File: src/rtl/fp_issue_scoreboard.sv
// fp_issue_scoreboard: registered decode/issue stage for the RV32 FP subset
// (FADD.S, FMUL.S, FLT.S, FLW, FSW). Holds one decoded instruction under a
// valid/ready handshake and stalls RAW/WAW hazards against a per-register
// countdown scoreboard of in-flight FP destination writes.
module fp_issue_scoreboard #(
  parameter int NFREG    = 32,
  parameter int LAT_W    = 3,
  parameter int FADD_LAT = 3,
  parameter int FMUL_LAT = 4,
  parameter int FLW_LAT  = 2
) (
  input  logic             clk,
  input  logic             rst,
  input  logic             flush,
  input  logic             in_valid,
  output logic             in_ready,
  input  logic [31:0]      in_ir,
  output logic             out_valid,
  input  logic             out_ready,
  output logic [31:0]      out_ir,
  output logic             out_fcal,
  output logic [1:0]       out_fop,
  output logic             out_frd,
  output logic             out_frs1,
  output logic             out_frs2,
  output logic             out_regwrite,
  output logic             out_flw,
  output logic             out_fsw,
  output logic             out_illegal,
  output logic [NFREG-1:0] busy_vec,
  output logic [NFREG-1:0] done_vec
);

  localparam logic [6:0] OP_FP    = 7'b1010011;
  localparam logic [6:0] OP_LDFP  = 7'b0000111;
  localparam logic [6:0] OP_STFP  = 7'b0100111;

  localparam logic [1:0] FOP_ADD  = 2'b00;
  localparam logic [1:0] FOP_MUL  = 2'b01;
  localparam logic [1:0] FOP_LT   = 2'b10;
  localparam logic [1:0] FOP_NONE = 2'b11;

  // Instruction fields of the incoming word
  logic [6:0] w_opcode;
  logic [2:0] w_funct3;
  logic [6:0] w_funct7;
  logic [4:0] w_rd;
  logic [4:0] w_rs1;
  logic [4:0] w_rs2;

  assign w_opcode = in_ir[6:0];
  assign w_rd     = in_ir[11:7];
  assign w_funct3 = in_ir[14:12];
  assign w_rs1    = in_ir[19:15];
  assign w_rs2    = in_ir[24:20];
  assign w_funct7 = in_ir[31:25];

  // Decoded flags of the incoming word
  logic       w_dec_fcal;
  logic [1:0] w_dec_fop;
  logic       w_dec_frd;
  logic       w_dec_frs1;
  logic       w_dec_frs2;
  logic       w_dec_regwrite;
  logic       w_dec_flw;
  logic       w_dec_fsw;
  logic       w_dec_illegal;

  // Held (output) register state
  logic             r_valid;
  logic [31:0]      r_ir;
  logic             r_fcal;
  logic [1:0]       r_fop;
  logic             r_frd;
  logic             r_frs1;
  logic             r_frs2;
  logic             r_regwrite;
  logic             r_flw;
  logic             r_fsw;
  logic             r_illegal;

  // Scoreboard countdowns, one per FP register
  logic [LAT_W-1:0] r_cnt [NFREG];

  logic             w_held_wr;
  logic [4:0]       w_held_rd;
  logic             w_raw;
  logic             w_waw;
  logic             w_hazard;
  logic             w_in_ready;
  logic             w_accept;
  logic             w_out_fire;
  logic             w_load_en;
  logic [LAT_W-1:0] w_load_lat;
  logic [4:0]       w_load_rd;

  // Decode the incoming instruction into FP control flags
  always_comb begin
    w_dec_fcal     = 1'b0;
    w_dec_fop      = FOP_NONE;
    w_dec_frd      = 1'b0;
    w_dec_frs1     = 1'b0;
    w_dec_frs2     = 1'b0;
    w_dec_regwrite = 1'b0;
    w_dec_flw      = 1'b0;
    w_dec_fsw      = 1'b0;
    w_dec_illegal  = 1'b0;
    case (w_opcode)
      OP_FP: begin
        if (w_funct7 == 7'b0000000) begin
          w_dec_fcal     = 1'b1;
          w_dec_fop      = FOP_ADD;
          w_dec_frd      = 1'b1;
          w_dec_frs1     = 1'b1;
          w_dec_frs2     = 1'b1;
          w_dec_regwrite = 1'b1;
        end else if (w_funct7 == 7'b0001000) begin
          w_dec_fcal     = 1'b1;
          w_dec_fop      = FOP_MUL;
          w_dec_frd      = 1'b1;
          w_dec_frs1     = 1'b1;
          w_dec_frs2     = 1'b1;
          w_dec_regwrite = 1'b1;
        end else if (w_funct7 == 7'b1010000 && w_funct3 == 3'b001) begin
          w_dec_fop      = FOP_LT;
          w_dec_frs1     = 1'b1;
          w_dec_frs2     = 1'b1;
          w_dec_regwrite = 1'b1;
        end else begin
          w_dec_illegal  = 1'b1;
        end
      end
      OP_LDFP: begin
        if (w_funct3 == 3'b010) begin
          w_dec_flw      = 1'b1;
          w_dec_frd      = 1'b1;
          w_dec_regwrite = 1'b1;
        end else begin
          w_dec_illegal  = 1'b1;
        end
      end
      OP_STFP: begin
        if (w_funct3 == 3'b010) begin
          w_dec_fsw      = 1'b1;
          w_dec_frs2     = 1'b1;
        end else begin
          w_dec_illegal  = 1'b1;
        end
      end
      default: begin
      end
    endcase
  end

  // The held instruction is a pending FP write until it leaves the stage;
  // its rd is compared directly because it has not reached the scoreboard yet.
  assign w_held_wr = r_valid & r_frd;
  assign w_held_rd = r_ir[11:7];

  // Hazard detection of the current decode against scoreboard and held word
  always_comb begin
    w_raw = (w_dec_frs1 & (busy_vec[w_rs1] | (w_held_wr & (w_held_rd == w_rs1))))
          | (w_dec_frs2 & (busy_vec[w_rs2] | (w_held_wr & (w_held_rd == w_rs2))));
    w_waw = w_dec_frd & (busy_vec[w_rd] | (w_held_wr & (w_held_rd == w_rd)));
    w_hazard = w_raw | w_waw;
  end

  assign w_in_ready = ~flush & ~w_hazard & (~r_valid | out_ready);
  assign w_accept   = in_valid & w_in_ready;
  assign w_out_fire = r_valid & out_ready & ~flush;

  // Select which scoreboard entry (if any) the issuing instruction arms
  always_comb begin
    w_load_en  = 1'b0;
    w_load_lat = '0;
    w_load_rd  = r_ir[11:7];
    if (w_out_fire) begin
      if (r_fcal && r_fop == FOP_ADD) begin
        w_load_en  = 1'b1;
        w_load_lat = LAT_W'(FADD_LAT);
      end else if (r_fcal && r_fop == FOP_MUL) begin
        w_load_en  = 1'b1;
        w_load_lat = LAT_W'(FMUL_LAT);
      end else if (r_flw) begin
        w_load_en  = 1'b1;
        w_load_lat = LAT_W'(FLW_LAT);
      end
    end
  end

  // Output register: load on accept, empty on fire or flush
  always_ff @(posedge clk or posedge rst) begin
    if (rst) begin
      r_valid    <= 1'b0;
      r_ir       <= '0;
      r_fcal     <= 1'b0;
      r_fop      <= FOP_NONE;
      r_frd      <= 1'b0;
      r_frs1     <= 1'b0;
      r_frs2     <= 1'b0;
      r_regwrite <= 1'b0;
      r_flw      <= 1'b0;
      r_fsw      <= 1'b0;
      r_illegal  <= 1'b0;
    end else if (w_accept) begin
      r_valid    <= 1'b1;
      r_ir       <= in_ir;
      r_fcal     <= w_dec_fcal;
      r_fop      <= w_dec_fop;
      r_frd      <= w_dec_frd;
      r_frs1     <= w_dec_frs1;
      r_frs2     <= w_dec_frs2;
      r_regwrite <= w_dec_regwrite;
      r_flw      <= w_dec_flw;
      r_fsw      <= w_dec_fsw;
      r_illegal  <= w_dec_illegal;
    end else if (w_out_fire || flush) begin
      r_valid    <= 1'b0;
    end
  end

  // Scoreboard countdowns: an issuing write reloads its entry, others count down
  always_ff @(posedge clk or posedge rst) begin
    if (rst) begin
      for (int r = 0; r < NFREG; r++) begin
        r_cnt[r] <= '0;
      end
    end else begin
      for (int r = 0; r < NFREG; r++) begin
        if (w_load_en && (w_load_rd == 5'(r))) begin
          r_cnt[r] <= w_load_lat;
        end else if (r_cnt[r] != '0) begin
          r_cnt[r] <= r_cnt[r] - 1'b1;
        end
      end
    end
  end

  // Busy while counting; done marks the final busy cycle of each entry
  always_comb begin
    for (int r = 0; r < NFREG; r++) begin
      busy_vec[r] = (r_cnt[r] != '0);
      done_vec[r] = (r_cnt[r] == LAT_W'(1));
    end
  end

  assign in_ready     = w_in_ready;
  assign out_valid    = r_valid;
  assign out_ir       = r_ir;
  assign out_fcal     = r_fcal;
  assign out_fop      = r_fop;
  assign out_frd      = r_frd;
  assign out_frs1     = r_frs1;
  assign out_frs2     = r_frs2;
  assign out_regwrite = r_regwrite;
  assign out_flw      = r_flw;
  assign out_fsw      = r_fsw;
  assign out_illegal  = r_illegal;

endmodule

File: config.mk
export PLATFORM = ihp-sg13g2
export DESIGN_NAME = fp_issue_scoreboard
export DESIGN_NICKNAME = d
export VERILOG_FILES = /design/src/rtl/fp_issue_scoreboard.sv
export SDC_FILE = /design/constraint.sdc
export NUM_CORES = 1
export LEC_CHECK = 0
export BUFFER_PORTS_ARGS = -buffer_cell sg13g2_buf_2
export CORE_AREA = 18 18 194 215
export CTS_CLUSTER_DIAMETER = 150
export CTS_CLUSTER_SIZE = 7
export DETAILED_ROUTE_END_ITERATION = 16
export DIE_AREA = 0 0 212 233
export HOLD_SLACK_MARGIN = 0.12
export PLACE_DENSITY = 0.63
export SYNTH_ARGS = -nofsm -noshare
export SYNTH_HDL_FRONTEND = slang
export SYNTH_SLANG_ARGS = --single-unit
File: constraint.sdc
create_clock -name clk -period 8.6 [get_ports clk]
set_input_delay 0.43 -clock clk [delete_from_list [all_inputs] [get_ports clk]]
set_output_delay 0.43 -clock clk [all_outputs]
set_load 0.01 [all_outputs]
# ---- Yosys cells after proc, flatten, opt, wreduce, memory -nomap -nowiden
# Cells that the tools add are included.
dict set report classes {
  addsub 32
  mul 0
  n_div 0
  order_cmp 3
  n_eq_ne 74
  shifts 0
  mux 102
  bitwise_logic 21
  reduce_logical 105
}
# operator n
set ops {}
lappend ops {{3-bit 2-to-1 mux} 67}
lappend ops {{3-bit by 1-bit == test with 1-bit output, second input constant} 33}
lappend ops {{3-bit nonzero test} 32}
lappend ops {{3-bit by 1-bit subtractor with 3-bit output, second input constant} 32}
lappend ops {{5-bit == test, second input constant} 16}
lappend ops {{2-bit nonzero test} 33}
lappend ops {{5-bit by 4-bit == test with 1-bit output, second input constant} 8}
lappend ops {{1-bit logical AND} 35}
lappend ops {{1-bit 2-to-1 mux} 24}
lappend ops {{5-bit by 3-bit == test with 1-bit output, second input constant} 4}
lappend ops {{5-bit by 6-bit < comparator with 1-bit output, second input constant} 3}
lappend ops {{1-bit binary-select mux with 5-bit select} 3}
lappend ops {{5-bit == test} 3}
lappend ops {{7-bit == test, second input constant} 2}
lappend ops {{1-bit bitwise AND} 12}
lappend ops {{5-bit by 2-bit == test with 1-bit output, second input constant} 2}
lappend ops {{2-bit 2-to-1 mux} 4}
lappend ops {{1-bit one-hot mux with 2 select lines} 4}
lappend ops {{7-bit by 3-bit == test with 1-bit output, second input constant} 1}
lappend ops {{7-bit by 4-bit == test with 1-bit output, second input constant} 1}
lappend ops {{7-bit by 6-bit == test with 1-bit output, second input constant} 1}
lappend ops {{7-bit zero test} 1}
lappend ops {{1-bit bitwise OR} 6}
lappend ops {{5-bit by 1-bit == test with 1-bit output, second input constant} 1}
lappend ops {{7 further kinds} 9}
dict set report word_totals {
  reg_bits 139
  latchBits 0
  ramBits 0
  rom_bits 0
  out_inout_bits 108
  word_cells 380
  n_memories 0
}

# ---- Depth between registers and ports, before layout
# Gate-level depths: netlist of run 1.
dict set report depth {
  ltp_word 14
  mapped_depth 12
  ltp_nobuf 8
}

# ---- Least setup slack after synthesis of run 1
# Ideal clock, no wire load.
dict set report synth_timing {
  path_type {input port to flip-flop}
  startpoint {input in_ir[9]}
  endpoint {register r_ir[8], in the netlist out_ir[8]}
  arrival_ns 1.786
  required_ns 8.477
  setup_slack_ns 6.692
  cell_stages 12
  n_path_buf 4
  cell_sequence {buf_2 buf_4 nor4_1 a21oi_1 a221oi_1 and4_1 nor4_2 nand2b_2 nor3_2 buf_8 buf_16 mux2_1}
}
dict set report synth_between {
  elab_chain_len 9
  word_cells_on_any_way 11
  cone_classes {eq/ne: 1; mux: 2; bitwise: 8}
}
# element line_no
set synth_rtl {}
lappend synth_rtl {{from (decl)} 17} ;# input logic [31:0] in_ir,
lappend synth_rtl {{1-bit binary-select mux with 5-bit select / 5-bit == test (equally long branches)} 164} ;# w_waw = w_dec_frd & (busy_vec[w_rd] | (w_held_wr & (w_held_rd == w_rd)));
lappend synth_rtl {{1-bit 2-to-1 mux (not written as such) / 1-bit bitwise AND (equally long branches)} 164}
lappend synth_rtl {{1-bit bitwise OR *} 164}
lappend synth_rtl {{1-bit bitwise AND *} 164}
lappend synth_rtl {{1-bit bitwise OR *} 165} ;# w_hazard = w_raw | w_waw;
lappend synth_rtl {{1-bit inverter *} 168} ;# assign w_in_ready = ~flush & ~w_hazard & (~r_valid | out_ready);
lappend synth_rtl {{1-bit bitwise AND * (2 in series)} 168}
lappend synth_rtl {{1-bit bitwise AND *} 169} ;# assign w_accept = in_valid & w_in_ready;
lappend synth_rtl {{to (signal assigned)} 207} ;# r_ir <= in_ir;
lappend synth_rtl {{to (decl)} 71} ;# logic [31:0] r_ir;
# Every way passes the cells marked *; elsewhere a longest branch is shown, timed or not. The select of a mux whose other input is x is not followed.
# A chain may end at the register's enable or synchronous reset.

# ---- Worst setup path after layout of run 1
dict set report layout_timing {
  startpoint {register r_cnt[15] (netlist name)}
  endpoint {register r_ir[12], in the netlist out_ir[12]}
}
dict set report layout_between {
  elab_chain_len 11
  word_cells_on_any_way 19
  cone_classes {mux: 6; bitwise: 12; reduce/logical: 1}
}
# element line_no
set layout_rtl {}
lappend layout_rtl {{from (decl)} 83} ;# logic [LAT_W-1:0] r_cnt [NFREG];
lappend layout_rtl {{from (signal, indexed assignment)} 231} ;# r_cnt[r] <= w_load_lat;
lappend layout_rtl {{from (signal, indexed assignment)} 233} ;# r_cnt[r] <= r_cnt[r] - 1'b1;
lappend layout_rtl {{3-bit nonzero test *} 242} ;# busy_vec[r] = (r_cnt[r] != '0);
lappend layout_rtl {{1-bit binary-select mux with 5-bit select, on equally long branches} {162, 163}}
lappend layout_rtl {{1-bit 2-to-1 mux, on equally long branches} {162, 163}}
lappend layout_rtl {{1-bit bitwise OR, on equally long branches} {162, 163}}
lappend layout_rtl {{1-bit bitwise AND, on equally long branches} {162, 163}}
lappend layout_rtl {{1-bit bitwise OR} 163} ;# | (w_dec_frs2 & (busy_vec[w_rs2] | (w_held_wr & (w_held_rd == w_rs2))));
lappend layout_rtl {{1-bit bitwise OR *} 165}
lappend layout_rtl {{1-bit inverter *} 168}
lappend layout_rtl {{1-bit bitwise AND * (2 in series)} 168}
lappend layout_rtl {{1-bit bitwise AND *} 169}
# Marked as above.

==> flow_summary.yaml, run 1 <==
run_status:
  outcome: "finished, violations left"
  violated_checks: "fanout limit"
timing:
  layout_worst_path_cycle_share: 0.315
  max_freq_ghz: 0.369
  rsz_0062_raised_after_global_routing: "no"
  fanout_violations: 1
  finalWorstPathRequiredPeriod_ns: 2.71
  max_slew.worst_pin.slew_ns: 0.524
  hold_ws_ns: 0.258
  finalMaxSlewViolations: 0
  timing.final.setup_violations: 0
  hold_viol: 0
  worst_slack_ns: 5.89
  slew_hr: 0.791
  timing.clock.skew_ns: 0.00890
  fin_setup_tns_ns: 0
placement:
  routability_cong: 0.511
  place_inst: 1074
  io_buffers: 144
  post-place-ws_ns: 5.65
  dpl_wire_length_mm: 26.5
setup_path:
  timing.critical_path.slowest_stage_cell: "sg13g2_a221oi_1"
  delay_heaviest_family_cp: "simple AND/OR/NAND/NOR gates"
  worst_ep_arrival_time_ns: 2.96
  endpoint_of_the_lowest_slack_register_to_register_path: "out_ir[12]"
  critPathKind: "flop to flop"
  maximum_fanout_encountered_on_the_critical_timing_path: 8
  reg2reg_from: "r_cnt[15]"
  ff_to_ff_path_depth: 11
  cpPeakStageDelay_ns: 0.33
  setup.reg_to_reg.worst_slack_ns: 5.89
  cp-end-kind: "flop"
  worstPathRequired_ns: 8.85
  startpoint_type: "flop"
  path_depth: 11
  worstPathCellList: "nor3_1, mux4_1, or2_1, nand4_1, a221oi_1, nor2b_2, nor3_2, buf_1, buf_1, buf_1, mux2_1"
  critical_path.n_buffers_inverters: 3
  critical-path-top-cell-by-count: "sg13g2_buf_1"
grt:
  initial_antenna_violation_count: 0
  maximum_number_of_pins_on_one_net_before_global_route_repair: 17
  grt_pass1_vias: 7329
  gr-usage-all-layers: 0.0914
  grt_ovf: 0
  wire_length_of_the_first_global_routing_pass_mm: 51.6
pwr:
  power_leakage_nw: 1120
  switching_power_w: 0.000331
  clock_power_share: 0.427
  power.internal_w: 0.00153
  p_comb_frac: 0.076
  p_sw_frac: 0.177
  cellPowerDensity_nw_per_um2: 105
  irDropWorstVdd_v: 0.00149
  sequentialPowerShare: 0.497
layout:
  layout.cells.non_filler: 1134
  drive_above_1_share: 0.199
  synth_to_layout_area_growth_pct: 16.7
  ff_latch_area_um2: 6810
  design.final.nets: 1162
  antenna_diodes: 0
  multi_input_area_um2: 7010
  filler_cell_count: 1935
synth:
  average_footprint_of_a_synthesized_cell_um2: 16.0
  netlist_area_um2: 15200
  synth.top_cell.area_share: 0.449
  ys_ff_latch: 139
  post_synth_inst_count: 949
  yosys-top-cells-area: "sg13g2_dfrbpq_1 (45%), sg13g2_mux2_1 (7.2%), sg13g2_nor3_1 (5.1%), sg13g2_o21ai_1 (3.8%), sg13g2_inv_1 (3.7%)"
  ys.warnings.count: 1
  synth_fp_nets: 986
  seq_area_frac_synth: 0.449
  post_synth_num_cell_types: 35
  synthDominantAreaCellType: "sg13g2_dfrbpq_1"
routing:
  route.final.wire_length_mm: 34.0
  initialDrtViolationCount: 341
  metal2Wirelength_mm: 17.6
  route.metal4.wl_um: 945
  metal3WireLength_mm: 15.4
  route.vias.total: 7306
  routedWlPerCell_um: 29.9
  viasPerCell: 6.44
  drc_violations_left: 0
  top_layer: "Metal4"
  detail_route.first_pass.iterations: 4
  postRouteAntennaNets: 0
clocking:
  clk_latency_ns: 0.38
  cts_buffer_depth: 3
  numClockSinks: 139
  number_of_cts_inserted_buffers: 49
  cts_tree: "built"
  cts_post_setup_buffers_inserted: 0
  cts_clock_pin_slew_for_the_worst_setup_and_hold_paths_ns: 0.02
  clock_tree.htree_level_count: 5
  count_of_cells_resized_by_post_cts_repair: 0
  clock_tree.root_cell: "sg13g2_buf_8"
  hold_buffers: 0
die:
  start_util: 0.448
  io_pins: 145
  placementRows: 51
  placeableCoreArea_um2: 33900
  die_y_extent_um: 233
  die-width_um: 212
  die_area_um2: 49400
  tapcell.inserted: 0
hold_path:
  hold_depth: 2
  min-delay-start: "in_ir[1]"
  worstHoldPathType: "input pin to flop"
  timing.hold.worst_endpoint: "out_ir[1]"
run:
  max-cap-violations: 0
-- per-layer routing --
metal | track usage | vias to the layer above
Metal5 | 0 | -
Metal4 | 0.000178 | 0
Metal3 | 0.149 | 158
Metal2 | 0.224 | 3410
Metal1 | - | 3738
-- worst max path at each step --
| stage | from | to | slack (ns) |
|---|---|---|---|
| floorplan | rst | out_fcal | 5.59 |
| global placement | in_ir[17] | out_ir[0] | 5.75 |
| detailed placement | in_ir[17] | out_ir[0] | 5.65 |
| CTS | r_cnt[15] | out_ir[0] | 5.90 |
| global route | r_cnt[15] | out_ir[2] | 5.67 |
| finish | r_cnt[15] | out_ir[12] | 5.89 |
-- cells in the mapped netlist --
| cell | instances |
|---|---|
| sg13g2_nor4_2 | 4 |
| sg13g2_buf_8 | 1 |
| sg13g2_nor2b_1 | 13 |
| sg13g2_buf_4 | 10 |
| sg13g2_a22oi_1 | 8 |
| sg13g2_buf_16 | 2 |
| sg13g2_nand3_1 | 20 |
| sg13g2_a21o_1 | 21 |
| sg13g2_nor4_1 | 16 |
| sg13g2_buf_1 | 45 |
| sg13g2_nor2b_2 | 1 |
| sg13g2_nand2b_1 | 18 |
| sg13g2_mux2_1 | 60 |
| sg13g2_and2_1 | 24 |
| sg13g2_and4_1 | 2 |
| sg13g2_or4_1 | 1 |
| sg13g2_nand4_1 | 6 |
| sg13g2_inv_1 | 102 |
| sg13g2_nor3_2 | 27 |
| sg13g2_or2_1 | 16 |
| sg13g2_nand3b_1 | 3 |
| sg13g2_or3_1 | 2 |
| sg13g2_nor3_1 | 86 |
| sg13g2_mux4_1 | 11 |
| sg13g2_buf_2 | 22 |
| sg13g2_nand2b_2 | 1 |
| sg13g2_nor2_1 | 67 |
| sg13g2_a221oi_1 | 28 |
| sg13g2_nand2_1 | 60 |
| sg13g2_dfrbpq_1 | 139 |
| sg13g2_o21ai_1 | 63 |
| sg13g2_a21oi_1 | 49 |
| sg13g2_and3_1 | 6 |
| sg13g2_xnor2_1 | 14 |
| sg13g2_xor2_1 | 1 |
-- cells in the final DEF (no fill, tap or decap) --
cell             synthesis  routed
sg13g2_nor3_2           27      27
sg13g2_a22oi_1           8       8
sg13g2_o21ai_1          63      63
sg13g2_a21o_1           21      21
sg13g2_nor3_1           86      86
sg13g2_nand2b_2          1       1
sg13g2_a221oi_1         28      28
sg13g2_mux2_1           60      60
sg13g2_buf_2            22     144
sg13g2_xor2_1            1       1
sg13g2_nor4_1           16      16
sg13g2_xnor2_1          14      14
sg13g2_and3_1            6       6
sg13g2_nand2_1          60      60
sg13g2_dfrbpq_1        139     139
sg13g2_nand2b_1         18      18
sg13g2_buf_1            45      61
sg13g2_and4_1            2       2
sg13g2_nor2b_2           1       1
sg13g2_mux4_1           11      11
sg13g2_or3_1             2       2
sg13g2_and2_1           24      24
sg13g2_or2_1            16      16
sg13g2_nand3_1          20      20
sg13g2_nor2_1           67      67
sg13g2_nand3b_1          3       3
sg13g2_buf_16            2      16
sg13g2_inv_1           102     113
sg13g2_or4_1             1       1
sg13g2_nand4_1           6       6
sg13g2_nor2b_1          13      13
sg13g2_buf_8             1      33
sg13g2_nor4_2            4       4
sg13g2_a21oi_1          49      49
-- registers in the layout, indices dropped and copies added, names as in the netlist --
register	flops
out_fcal	1
out_flw	1
out_fop	2
out_frd	1
out_frs1	1
out_frs2	1
out_fsw	1
out_illegal	1
out_ir	32
out_regwrite	1
out_valid	1
r_cnt	96
-- layout make-up --
class,count,area share
Clock buffer,49,0.0851
Clock inverter,11,0.00339
Inverter,102,0.0314
Multi-Input combinational cell,628,0.396
Sequential cell,139,0.385
Timing Repair Buffer,205,0.0989
-- metrics by stage --
step                      utilization  power, W  area (µm²)
after global routing            0.522   0.00192       17700
final                           0.522   0.00187       17700
after CTS                       0.522   0.00187       17700
after global placement          0.476   0.00108       16100
after detailed placement        0.476   0.00108       16100
after floorplan                     -   0.00103       15200
-- power groups by stage --
stage          Sequential [W]  Clock (W)  Combinational [W]
3_5_place_dp         0.000934          0           0.000143
2_1_floorplan        0.000940          0          0.0000860
6_report             0.000928   0.000796           0.000141
5_1_grt              0.000930   0.000834           0.000155
4_1_cts              0.000928   0.000800           0.000143
3_3_place_gp         0.000935          0           0.000141
-- worst reg2reg max path: stages, from the launching register on --
cell	delay (ns)
sg13g2_dfrbpq_1	0.20
sg13g2_nor3_1	0.31
sg13g2_mux4_1	0.27
sg13g2_or2_1	0.07
sg13g2_nand4_1	0.15
sg13g2_a221oi_1	0.33
sg13g2_nor2b_2	0.10
sg13g2_nor3_2	0.29
sg13g2_buf_1	0.25
sg13g2_buf_1	0.18
sg13g2_buf_1	0.24
sg13g2_mux2_1	0.21
-- kinds of logic after synthesis --
logic type                Yosys count  synth area share
AOI/OAI and AO/OA                 169             0.117
xor gates and xnor gates           15            0.0144
buffers and inverters             182            0.0885
DFF                               139             0.449
muxes                              71            0.0995
and+or+nand+nor                   373             0.231
(Power assumes the default switching activity.)
==> run 2: changes to the inputs <==
- clock period: 8.6 -> 2.75 ns (I/O delays scaled with it)
==> run 2 against run 1 <==
Net effect: the run still ends with fanout limit unresolved; wire length is 2.9% higher; utilization increased by 1.6 points; sequential power rose to 3.1 times the previous value; setup slack got worse by 5.5 ns; combinational power grew to 3.4 times the previous value; final cell count is 2.9% higher; hold slack got worse by 0.096 ns; sequential share of layout area down 1.2 points; via count is 2.0% higher.
==> flow_summary.yaml, run 2 (synthesis gave the netlist of run 1 again) <==
routing:
  metal3WireLength_mm: 15.5
  metal2Wirelength_mm: 18.2
  postRouteAntennaNets: 0
  initialDrtViolationCount: 414
  routedWlPerCell_um: 29.9
  route.metal4.wl_mm: 1.11
  viasPerCell: 6.38
  detail_route.first_pass.iterations: 5
  route.final.wire_length_mm: 34.9
  drc_violations_left: 0
  route.vias.total: 7450
timing:
  max_freq_ghz: 0.432
  fanout_violations: 1
  finalMaxSlewViolations: 0
  finalWorstPathRequiredPeriod_ns: 2.32
  max_slew.worst_pin.slew_ns: 0.588
  hold_viol: 0
  timing.clock.skew_ns: 0.0237
  worst_slack_ns: 0.434
  fin_setup_tns_ns: 0
  timing.final.setup_violations: 0
  rsz_0062_raised_after_global_routing: "no"
  slew_hr: 0.765
  layout_worst_path_cycle_share: 0.842
  hold_ws_ns: 0.162
clocking:
  clock_tree.htree_level_count: 5
  cts_tree: "built"
  clk_latency_ns: 0.39
  number_of_cts_inserted_buffers: 49
  cts_clock_pin_slew_for_the_worst_setup_and_hold_paths_ns: 0.02
  cts_buffer_depth: 3
  numClockSinks: 139
  clock_tree.root_cell: "sg13g2_buf_8"
die:
  start_util: 0.448
  tapcell.inserted: 0
  placementRows: 51
  die_area_um2: 49400
  io_pins: 145
  placeableCoreArea_um2: 33900
  die-width_um: 212
  die_y_extent_um: 233
setup_path:
  delay_heaviest_family_cp: "simple AND/OR/NAND/NOR gates"
  worst_ep_arrival_time_ns: 2.58
  worstPathRequired_ns: 3.01
  ff_to_ff_path_depth: 10
  worstPathCellList: "nor3_2, mux4_1, or2_1, nand4_1, a221oi_1, nor2b_2, nor3_2, buf_1, buf_1, mux2_1"
  reg2reg_from: "r_cnt[27]"
  setup.reg_to_reg.worst_slack_ns: 0.43
  critPathKind: "flop to flop"
  startpoint_type: "flop"
  critical_path.n_buffers_inverters: 2
  endpoint_of_the_lowest_slack_register_to_register_path: "out_ir[4]"
  cpPeakStageDelay_ns: 0.30
  cp-end-kind: "flop"
  maximum_fanout_encountered_on_the_critical_timing_path: 8
  timing.critical_path.slowest_stage_cell: "sg13g2_a221oi_1"
grt:
  maximum_number_of_pins_on_one_net_before_global_route_repair: 17
  grt_pass1_vias: 7509
  gr-usage-all-layers: 0.0945
  initial_antenna_violation_count: 0
  wire_length_of_the_first_global_routing_pass_mm: 53.1
  grt_ovf: 0
run_status:
  violated_checks: "fanout limit"
  outcome: "finished, violations left"
layout:
  largest_register_ffs: 96
  synth_to_layout_area_growth_pct: 20.3
  filler_cell_count: 1888
  design.final.nets: 1195
  antenna_diodes: 0
  largest_register: "r_cnt"
  drive_above_1_share: 0.196
  mostFrequentLayoutCells: "sg13g2_buf_2 (147), sg13g2_dfrbpq_1 (139), sg13g2_inv_1 (113)"
  final_common_cell: "sg13g2_buf_2"
  layout.cells.non_filler: 1167
hold_path:
  min-delay-start: "flush"
  worstHoldPathType: "input pin to flop"
  timing.hold.worst_endpoint: "r_cnt[26]"
  hold_depth: 5
pwr:
  cellPowerDensity_nw_per_um2: 321
  irDropWorstVdd_v: 0.00514
  power_leakage_nw: 1100
placement:
  post-place-ws_ns: 0.432
  place_inst: 1073
  dpl_wire_length_mm: 26.8
  routability_cong: 0.508
  io_buffers: 144
run:
  max-cap-violations: 0
## run 2: final cells by class
cell class | instances | area [µm²] | share of cell area
clock buffers | 49 | 1500 | 0.0825
repair buffers | 238 | 2300 | 0.126
multi-input cells | 628 | 7010 | 0.384
flip-flops and latches | 139 | 6810 | 0.373
inverters | 102 | 555 | 0.0304
clock inverters | 11 | 59.9 | 0.00328
## run 2: worst max-delay path by stage
stage / start / end / slack (ns) / cells past startpoint
after global placement: r_cnt[27] / out_ir[6] / 0.49 / 10
after global routing: r_cnt[17] / out_ir[4] / 0.27 / 10
after detailed placement: r_cnt[27] / out_ir[3] / 0.43 / 10
final: r_cnt[27] / out_ir[4] / 0.43 / 10
after CTS: r_cnt[27] / out_ir[4] / 0.42 / 10
after floorplan: rst / out_fcal / 0.03 / 1
## run 2: worst register-to-register path: stages, from the launching register on
cell             delay, ns
sg13g2_dfrbpq_1       0.22
sg13g2_nor3_2         0.27
sg13g2_mux4_1         0.24
sg13g2_or2_1          0.07
sg13g2_nand4_1        0.16
sg13g2_a221oi_1       0.30
sg13g2_nor2b_2        0.10
sg13g2_nor3_2         0.18
sg13g2_buf_1          0.20
sg13g2_buf_1          0.26
sg13g2_mux2_1         0.22
## run 2: per-stage QoR
step	utilization	instance area (µm²)	total power, W
2_1_floorplan	-	15200	0.00321
3_3_place_gp	0.476	16100	0.00337
6_report	0.539	18200	0.00586
4_1_cts	0.538	18200	0.00588
5_1_grt	0.539	18200	0.00605
3_5_place_dp	0.476	16100	0.00337
## run 2: repair_timing
item,4_1_cts,5_1_grt
hold buffers,33,1
endpoints found under the hold margin,36,2
setup buffers,0,0
gates resized for setup,0,0
## run 2: layer usage
metal,vias to the layer above,GRT usage,share of wire
Metal2,3482,0.237,0.52
Metal1,3793,-,-
Metal5,-,0.000424,0.0013
Metal4,2,0.00125,0.032
Metal3,173,0.149,0.44
## run 2: power breakdown
part           internal, W  switching [W]
Sequential         0.00285      0.0000465
Combinational     0.000237       0.000245
Clock              0.00174       0.000738
==> run 3: changes to the inputs <==
- clock period: 2.75 -> 2.25 ns (I/O delays scaled with it)
==> run 3 against run 2 <==
Net effect: the flow still finishes with violations (fanout limit); global-route usage decreased by 0.11 points; sequential power grew 22%; wire length increased by 0.16%; via count decreased by 0.36%; hold slack improved by 0.0019 ns; first-iteration DRC count increased by 3.4%; cell area rose by 1.2%; utilization is 0.66 points higher; non-clock buffer count grew 19; critical path type unchanged.
==> flow_summary.yaml, run 3 (synthesis gave the netlist of run 1 again) <==
run_status:
  outcome: "finished, violations left"
  violated_checks: "fanout limit"
setup_path:
  cpPeakStageDelay_ns: 0.38
  reg2reg_from: "r_cnt[39]"
  startpoint_type: "flop"
  timing.critical_path.slowest_stage_cell: "sg13g2_dlygate4sd3_1"
  cp-end-kind: "flop"
  ff_to_ff_path_depth: 9
  critical_path.n_buffers_inverters: 1
  maximum_fanout_encountered_on_the_critical_timing_path: 7
  delay_heaviest_family_cp: "simple AND/OR/NAND/NOR gates"
  critPathKind: "flop to flop"
  worstPathRequired_ns: 2.50
  worstPathCellList: "nor3_2, mux4_1, or2_1, nand4_1, a221oi_1, nor2b_2, nor3_2, mux2_1, dlygate4sd3_1"
  worst_ep_arrival_time_ns: 2.42
  setup.reg_to_reg.worst_slack_ns: 0.08
  endpoint_of_the_lowest_slack_register_to_register_path: "out_ir[19]"
  critical-path-top-cell-by-count: "sg13g2_nor3_2"
pwr:
  switching_power_w: 0.00125
  clock_power_share: 0.422
  p_comb_frac: 0.084
  irDropWorstVdd_v: 0.0115
  p_sw_frac: 0.175
  power.internal_w: 0.00591
  cellPowerDensity_nw_per_um2: 388
  finalPower_w: 0.00717
  sequentialPowerShare: 0.494
  power_leakage_nw: 1090
timing:
  rsz_0062_raised_after_global_routing: "no"
  finalWorstPathRequiredPeriod_ns: 2.17
  timing.final.setup_violations: 0
  layout_worst_path_cycle_share: 0.963
  timing.clock.skew_ns: 0.0102
  fanout_violations: 1
  hold_viol: 0
  slew_hr: 0.796
  finalMaxSlewViolations: 0
  max_freq_ghz: 0.461
  fin_setup_tns_ns: 0
  max_slew.worst_pin.slew_ns: 0.511
clocking:
  cts_buffer_depth: 3
  clock_tree.root_cell: "sg13g2_buf_8"
  number_of_cts_inserted_buffers: 49
  clock_tree.htree_level_count: 5
  cts_tree: "built"
  numClockSinks: 139
  cts_clock_pin_slew_for_the_worst_setup_and_hold_paths_ns: 0.03
  clk_latency_ns: 0.37
die:
  placementRows: 51
  die_area_um2: 49400
  io_pins: 145
  start_util: 0.448
  placeableCoreArea_um2: 33900
  die-width_um: 212
  tapcell.inserted: 0
  die_y_extent_um: 233
hold_path:
  worstHoldPathType: "input pin to flop"
  timing.hold.worst_endpoint: "out_ir[9]"
  hold_depth: 3
  min-delay-start: "in_ir[9]"
routing:
  viasPerCell: 6.26
  metal3WireLength_mm: 15.6
  postRouteAntennaNets: 0
  drc_violations_left: 0
  routedWlPerCell_um: 29.5
  route.metal4.wl_mm: 1.18
  route.vias.total: 7423
  route.final.wire_length_mm: 35.0
  metal2Wirelength_mm: 18.2
  detail_route.first_pass.iterations: 5
  initialDrtViolationCount: 428
layout:
  design.final.nets: 1214
  final_common_cell: "sg13g2_buf_2"
  filler_cell_count: 1870
  largest_register: "r_cnt"
  ff_latch_area_um2: 6810
  synth_to_layout_area_growth_pct: 21.8
  multi_input_area_um2: 7020
  mostFrequentLayoutCells: "sg13g2_buf_2 (150), sg13g2_dfrbpq_1 (139), sg13g2_inv_1 (112)"
  antenna_diodes: 0
  layout.cells.non_filler: 1186
  largest_register_ffs: 96
  drive_above_1_share: 0.202
grt:
  grt_pass1_vias: 7465
  gr-usage-all-layers: 0.0934
  wire_length_of_the_first_global_routing_pass_mm: 52.9
  maximum_number_of_pins_on_one_net_before_global_route_repair: 17
  initial_antenna_violation_count: 0
  grt_ovf: 0
placement:
  routability_cong: 0.526
  io_buffers: 144
  place_inst: 1087
  dpl_wire_length_mm: 27.2
run:
  max-cap-violations: 0
## run 3: changes by cell type in the layout (fill, tap and decap cells not counted), sizes merged
cell,previous run,this run
buf,253,272
## run 3: layout make-up
| class | count | area share |
|---|---|---|
| clock inverters | 11 | 0.00324 |
| clock buffers | 49 | 0.0815 |
| repair buffers | 257 | 0.136 |
| multi-input cells | 628 | 0.380 |
| inverters | 102 | 0.0302 |
| flip-flops and latches | 139 | 0.369 |
## run 3: per-layer routing
metal	track usage	vias up	part of all wire
Metal4	0.00196	2	0.034
Metal3	0.151	153	0.45
Metal5	0	-	0.0014
Metal2	0.229	3424	0.52
Metal1	-	3844	-
## run 3: worst max-delay path by stage
stage,from,end,slack (ns),cells after the start
finish,r_cnt[39],out_ir[19],0.08,9
CTS,r_cnt[6],out_ir[19],0.08,8
global route,r_cnt[15],out_ir[19],0.0005,9
global placement,r_cnt[9],out_ir[22],0.22,8
floorplan,r_cnt[75],out_ir[8],0.62,11
detailed placement,r_cnt[9],out_ir[22],0.19,8
## run 3: tightest hold or removal path: cells and delay by family
family / cells / cell delay (ns)
multiplexers: 1 / 0.13
buffers and inverters: 2 / 0.24
## run 3: what timing repair did
| action | in CTS | in global routing |
|---|---|---|
| hold endpoints to repair | 41 | 0 |
| hold buffers | 34 | 0 |
| setup buffers | 0 | 5 |
| gates resized for setup | 0 | 2 |
| setup endpoints to repair | 0 | 2 |
## run 3: metrics by stage
step / hold WS [ns] / utilization / setup slack, ns / cell area, µm²
after floorplan: 0.241 / - / 0.617 / 15200
after detailed placement: 0.278 / 0.481 / 0.189 / 16300
after global placement: 0.281 / 0.481 / 0.219 / 16300
after global routing: 0.145 / 0.545 / 0.000485 / 18500
final: 0.164 / 0.545 / 0.0831 / 18500
after CTS: 0.134 / 0.544 / 0.0800 / 18400
## run 3: power groups by stage
stage / Combinational (W) / Sequential, W / Clock [W]
after floorplan: 0.000328 / 0.00358 / 0
after global placement: 0.000561 / 0.00357 / 0
after CTS: 0.000610 / 0.00354 / 0.00305
final: 0.000604 / 0.00354 / 0.00302
after global routing: 0.000658 / 0.00355 / 0.00316
after detailed placement: 0.000567 / 0.00357 / 0
